--- config.mk ---
export PLATFORM = ihp-sg13g2
export DESIGN_NAME = clock_div_ctrl_flat
export DESIGN_NICKNAME = d
export VERILOG_FILES = /design/src/rtl/clock_div_ctrl_if.sv /design/src/rtl/clock_div_ctrl.sv /design/src/flat_wrapper.sv
export SDC_FILE = /design/constraint.sdc
export NUM_CORES = 1
export LEC_CHECK = 0
export CAP_MARGIN = 20
export CORE_UTILIZATION = 50
export DETAILED_ROUTE_END_ITERATION = 12
export DONT_BUFFER_PORTS = 1
export HOLD_SLACK_MARGIN = 0.12
export PLACE_DENSITY_LB_ADDON = 0.08
export SLEW_MARGIN = 10
export SYNTH_ARGS = -nofsm -noshare
export SYNTH_HDL_FRONTEND = slang
export SYNTH_SLANG_ARGS = --single-unit
export TNS_END_PERCENT = 1
--- constraint.sdc ---
create_clock -name clk_in -period 5.05 [get_ports clk_in]
set_clock_uncertainty 0.2 [all_clocks]
set_input_delay 0.505 -clock clk_in [delete_from_list [all_inputs] [get_ports clk_in]]
set_output_delay 0.505 -clock clk_in [all_outputs]
set_load 0.03 [all_outputs]
--- src/rtl/clock_div_ctrl_if.sv ---
// Divisor-update handshake between a configuring master and clock_div_ctrl.
`timescale 1ns/1ps
interface clock_div_ctrl_if #(
  parameter int unsigned CNT_W = 16
) ();
  logic [CNT_W-1:0] div_val;
  logic             div_valid;
  logic             div_ready;

  modport master (
    output div_val,
    output div_valid,
    input  div_ready
  );

  modport slave (
    input  div_val,
    input  div_valid,
    output div_ready
  );
endinterface

--- src/rtl/clock_div_ctrl.sv ---
// Programmable integer clock divider; new divisors take effect only at period boundaries.
// Optional CLKDIV_CTRL_PERIOD_CNT_EN adds a completed-period counter output.
`timescale 1ns/1ps
module clock_div_ctrl #(
  parameter int unsigned CNT_W       = 16,
  parameter int unsigned DEFAULT_DIV = 10
) (
  input  logic             clk_in,
  input  logic             nReset,
  input  logic             en,
  clock_div_ctrl_if.slave  cfg,
  output logic             clk_out,
  output logic             tick,
  output logic             running,
  output logic [CNT_W-1:0] cur_div
`ifdef CLKDIV_CTRL_PERIOD_CNT_EN
  ,
  output logic [CNT_W-1:0] period_cnt
`endif
);

  localparam logic [CNT_W-1:0] DefDiv = CNT_W'(DEFAULT_DIV);
  localparam logic [CNT_W-1:0] MinDiv = CNT_W'(2);
  localparam int unsigned      HalfW  = CNT_W + 1;

  typedef enum logic [0:0] {StStop, StRun} state_e;

  state_e           state_q, state_d;
  logic [CNT_W-1:0] cnt_q, cnt_d;
  logic [CNT_W-1:0] cur_div_q, cur_div_d;
  logic [CNT_W-1:0] pend_val_q, pend_val_d;
  logic             pend_q, pend_d;
  logic             clk_out_q, clk_out_d;
  logic             tick_q, tick_d;
  logic             boundary;
  logic             apply;
  logic [CNT_W:0]   half;

  assign boundary = (state_q == StRun) && (cnt_q == (cur_div_q - CNT_W'(1)));

  always_ff @(posedge clk_in or negedge nReset) begin
    if (!nReset) begin
      state_q <= StStop;
    end else begin
      state_q <= state_d;
    end
  end

  always_comb begin
    state_d = state_q;
    unique case (state_q)
      StStop:  if (en) state_d = StRun;
      StRun:   if (boundary && !en) state_d = StStop;
      default: state_d = StStop;
    endcase
  end

  always_comb begin
    cnt_d      = cnt_q;
    cur_div_d  = cur_div_q;
    pend_d     = pend_q;
    pend_val_d = pend_val_q;

    // A divisor pending in STOP is applied right away; in RUN only at the wrap.
    apply = pend_q && ((state_q == StStop) || boundary);
    if (apply) begin
      cur_div_d = pend_val_q;
      pend_d    = 1'b0;
    end
    if (cfg.div_valid && !pend_q) begin
      pend_d     = 1'b1;
      pend_val_d = (cfg.div_val < MinDiv) ? MinDiv : cfg.div_val;
    end

    if ((state_d == StRun) && (state_q == StRun) && !boundary) begin
      cnt_d = cnt_q + CNT_W'(1);
    end else begin
      cnt_d = '0;
    end

    // High phase is ceil(N/2) counts of the period being entered.
    half      = ({1'b0, cur_div_d} + HalfW'(1)) >> 1;
    clk_out_d = (state_d == StRun) && ({1'b0, cnt_d} < half);
    tick_d    = (state_d == StRun) && (cnt_d == '0);
  end

  always_ff @(posedge clk_in or negedge nReset) begin
    if (!nReset) begin
      cnt_q      <= '0;
      cur_div_q  <= DefDiv;
      pend_q     <= 1'b0;
      pend_val_q <= '0;
      clk_out_q  <= 1'b0;
      tick_q     <= 1'b0;
    end else begin
      cnt_q      <= cnt_d;
      cur_div_q  <= cur_div_d;
      pend_q     <= pend_d;
      pend_val_q <= pend_val_d;
      clk_out_q  <= clk_out_d;
      tick_q     <= tick_d;
    end
  end

  assign cfg.div_ready = ~pend_q;
  assign clk_out       = clk_out_q;
  assign tick          = tick_q;
  assign running       = (state_q == StRun);
  assign cur_div       = cur_div_q;

`ifdef CLKDIV_CTRL_PERIOD_CNT_EN
  logic [CNT_W-1:0] period_cnt_q;

  always_ff @(posedge clk_in or negedge nReset) begin
    if (!nReset) begin
      period_cnt_q <= '0;
    end else if (boundary) begin
      period_cnt_q <= period_cnt_q + CNT_W'(1);
    end
  end

  assign period_cnt = period_cnt_q;
`else
  // Period counter not built.
`endif

endmodule
--- src/flat_wrapper.sv ---
// flat-port wrapper written by rule: the top's interface ports become plain ports
module clock_div_ctrl_flat 
#(
  parameter int unsigned CNT_W       = 16,
  parameter int unsigned DEFAULT_DIV = 10
)
  (clk_in, nReset, en, clk_out, tick, running, cur_div, cfg_div_val, cfg_div_valid, cfg_div_ready);
  clock_div_ctrl_if #(.CNT_W(CNT_W)) cfg_i ();
  input  logic clk_in;
  input  logic nReset;
  input  logic en;
  output logic clk_out;
  output logic tick;
  output logic running;
  output logic [CNT_W-1:0] cur_div;
  input wire logic [$bits(cfg_i.div_val)-1:0] cfg_div_val;
  input wire logic [$bits(cfg_i.div_valid)-1:0] cfg_div_valid;
  output wire logic [$bits(cfg_i.div_ready)-1:0] cfg_div_ready;
  assign cfg_i.div_val = cfg_div_val;
  assign cfg_i.div_valid = cfg_div_valid;
  assign cfg_div_ready = cfg_i.div_ready;
  clock_div_ctrl #(.CNT_W(CNT_W), .DEFAULT_DIV(DEFAULT_DIV)) u_core (.clk_in(clk_in), .nReset(nReset), .en(en), .cfg(cfg_i), .clk_out(clk_out), .tick(tick), .running(running), .cur_div(cur_div));
endmodule
==> qor.yml <==
run_status: "finished clean"
grt_pass1_wl_um: 21600
crit_fanout: 8
r2r-start: "u_core.cur_div[0]"
io_buffers: 0
drv_cap: 0
worstMarginPinSlew_ps: 357
grt_use_metal4_pct: 0.0982
num_io_pins: 40
syn_area_per_cell_um2: 15.0
drtAntennaViolNets: 0
diodes: 0
drv_slew: 0
synthDominantCellAreaShare_pct: 37.2
final_common_cell: "dfrbpq_1"
pwr-share-clk_pct: 11.2
synth_area_leader_cell: "dfrbpq_1"
grtUsagemetal3_pct: 13.6
ctsResizeCount: 0
die_y_um: 152
max_stage_delay_ps: 300
vias: 3096
clk_path_buf_depth: 2
rsz0062_at_grt: "no"
clk_latency_ps: 240
die_w_um: 152
crit_end: "u_core.clk_out"
finalCritPeriodShare_pct: 65.9
worstPathArrival_ps: 3250
top_usage_layer: "Metal2"
final-hold-violation-count: 0
n_tap_cell: 0
required_ps: 4980
grt_pass1_vias: 3221
grt_usage_pct: 8.15
dp_hpwl_um: 10400
netlist_top_cells_area: "dfrbpq_1 37%, mux2_1 9.0%, xnor2_1 5.5%, nand2_1 4.3%, o21ai_1 3.3%"
hold_path_class: "flip-flop to flip-flop"
gp_congestion: 0.525
numCtsBuffers: 9
drt-vias-per-instance: 6.90
cp-end-kind: "flip-flop"
syn_nets: 476
p_int_mw: 0.997
grt_start_max_net_pins: 53
totalWireLength_um: 13200
cts_tree: "built"
cts_root_buffer: "buf_4"
antenna_found_initial: 0
cts_setup_buffers: 0
setup_viol: 0
switchingPower_mw: 0.457
comb_power_share_pct: 30.2
wl_per_cell_um: 29.3
startpoint_type: "flip-flop"
crit_chain: "nand2b_1 -> nor4_2 -> nand4_1 -> mux2_1 -> or3_1 -> o21ai_1 -> buf_1 -> buf_1 -> mux2_1 -> o21ai_1 -> nand2_1 -> a21o_1 -> a221oi_1 -> nand2b_1"
yosysSeqAreaShare_pct: 37.2
metal2_usage_pct: 19.6
path_clk_slew_ps: 50
htreeDepth: 3
setup_tns_ps: 0
ff2ff_setup_slack_ps: 1720
row_count: 30
cts.hold.buffers_added: 0
core_area_um2: 13200
drc: 0
leakagePower_nw: 429
slowest_stage: "dfrbpq_1"
startpoint: "u_core.cur_div[0]"
nNetsFinal: 467
ys_ff_latch: 52
fillCellCount: 775
layout-drive-gt1-share_pct: 4.45
maxSlewHeadroom_pct: 85.8
synth_cell_types: 35
drt_pass1_iterations: 4
drv_fanout: 0
synthCells: 456
utilization_pct: 51.1
p_per_area_nw_per_um2: 215
vdd_drop_max_mv: 2.37
r2r.worst_path.cells: 14
first_iter_violations: 164
fin_crit_ps: 3330
rr_endpoint: "u_core.clk_out"
worstSetupPathType: "flip-flop to flip-flop"
area.growth.synth_to_final_pct: -1.35
die_area_um2: 23100
p_sw_share_pct: 31.4
layout_common_cells: "52 x dfrbpq_1, 41 x nand2_1, 36 x inv_1"
syn_area_um2: 6860
start_util_pct: 51.8
overflow: 0
fmax_mhz: 300
p_seq_share_pct: 58.6
ys.warnings.count: 1
cts_sinks: 52
## stage by stage
step / std cells / cell area, µm² / total power, mW / worst slack (ps) / hold slack (ps)
2_1_floorplan: 456 / 6860 / 1.21 / 2630 / 78.9
3_3_place_gp: 436 / 6610 / 1.29 / 1890 / 118
3_5_place_dp: 436 / 6610 / 1.30 / 1780 / 115
4_1_cts: 449 / 6760 / 1.46 / 1760 / 128
5_1_grt: 449 / 6760 / 1.54 / 1410 / 133
6_report: 449 / 6760 / 1.45 / 1720 / 118
## critical path, delay by kind of cell (launching register included)
family                 cells  cell delay [ps]
DFF                        1              300
buffers and inverters      2              490
and+or+nand+nor            6             1130
muxes                      2              420
AOI/OAI and AO/OA          4              700
## cell families (layout without fill, tap and decap cells)
family	after synthesis	count (layout)	share of synthesized area [%]
AND/OR/NAND/NOR	195	195	26.9
buffers and inverters	69	62	7.91
multiplexers	34	34	9.00
XOR/XNOR	41	41	8.68
flip-flops	52	52	37.2
AO/OA/AOI/OAI	65	65	10.4
## worst min path at each step
stage                               start                     to  slack [ps]  cells past startpoint
detailed placement  u_core.pend_val_q[13]  u_core.pend_val_q[13]         110                      2
floorplan           u_core.pend_val_q[13]  u_core.pend_val_q[13]          80                      2
finish              u_core.pend_val_q[13]  u_core.pend_val_q[13]         120                      2
global placement    u_core.pend_val_q[12]     u_core.cur_div[12]         120                      2
global route               cfg_div_val[9]   u_core.pend_val_q[9]         130                      2
CTS                 u_core.pend_val_q[13]  u_core.pend_val_q[13]         130                      2
## flip-flops by register name, summed over array words and instances (netlist names)
| name | cells |
|---|---|
| u_core.clk_out | 1 |
| u_core.cnt_q | 16 |
| u_core.cur_div | 16 |
| u_core.pend_q | 1 |
| u_core.pend_val_q | 16 |
| u_core.running | 1 |
| u_core.tick | 1 |
## power by group through the flow
stage | combinational (mW) | clock, mW | sequential (mW)
finish | 0.439 | 0.163 | 0.852
global route | 0.493 | 0.181 | 0.870
CTS | 0.438 | 0.168 | 0.853
detailed placement | 0.436 | 0 | 0.861
global placement | 0.434 | 0 | 0.858
floorplan | 0.401 | 0 | 0.806
## layer usage
layer	vias to the layer above	share of wire, %	wire, µm
Metal5	-	0.046	6
Metal4	2	2.4	322
Metal3	63	47	6260
Metal2	1440	50	6590
Metal1	1591	-	-
## cells in the mapped netlist, drive strengths merged
cell type	number
or2	3
or3	2
a22oi	8
nand3	15
nor2b	12
and2	13
dfrbpq	52
o21ai	25
a21o	8
a221oi	12
nor3	15
nand3b	6
nand2	42
buf	37
and3	6
nand2b	18
or4	3
and4	4
xnor2	26
a21oi	12
nand4	16
mux2	34
inv	32
nor2	28
xor2	15
nor4	12
## layout make-up
class                      instances  area (µm²)  share of cell area, %
multi-input combinational        335        3770                   55.7
sequential                        52        2550                   37.7
clock inverter                     4        21.8                  0.322
timing repair buffer              17         123                   1.82
clock buffer                       9         131                   1.93
inverter                          32         174                   2.58
No activity file was read; power rests on OpenSTA's default activity.
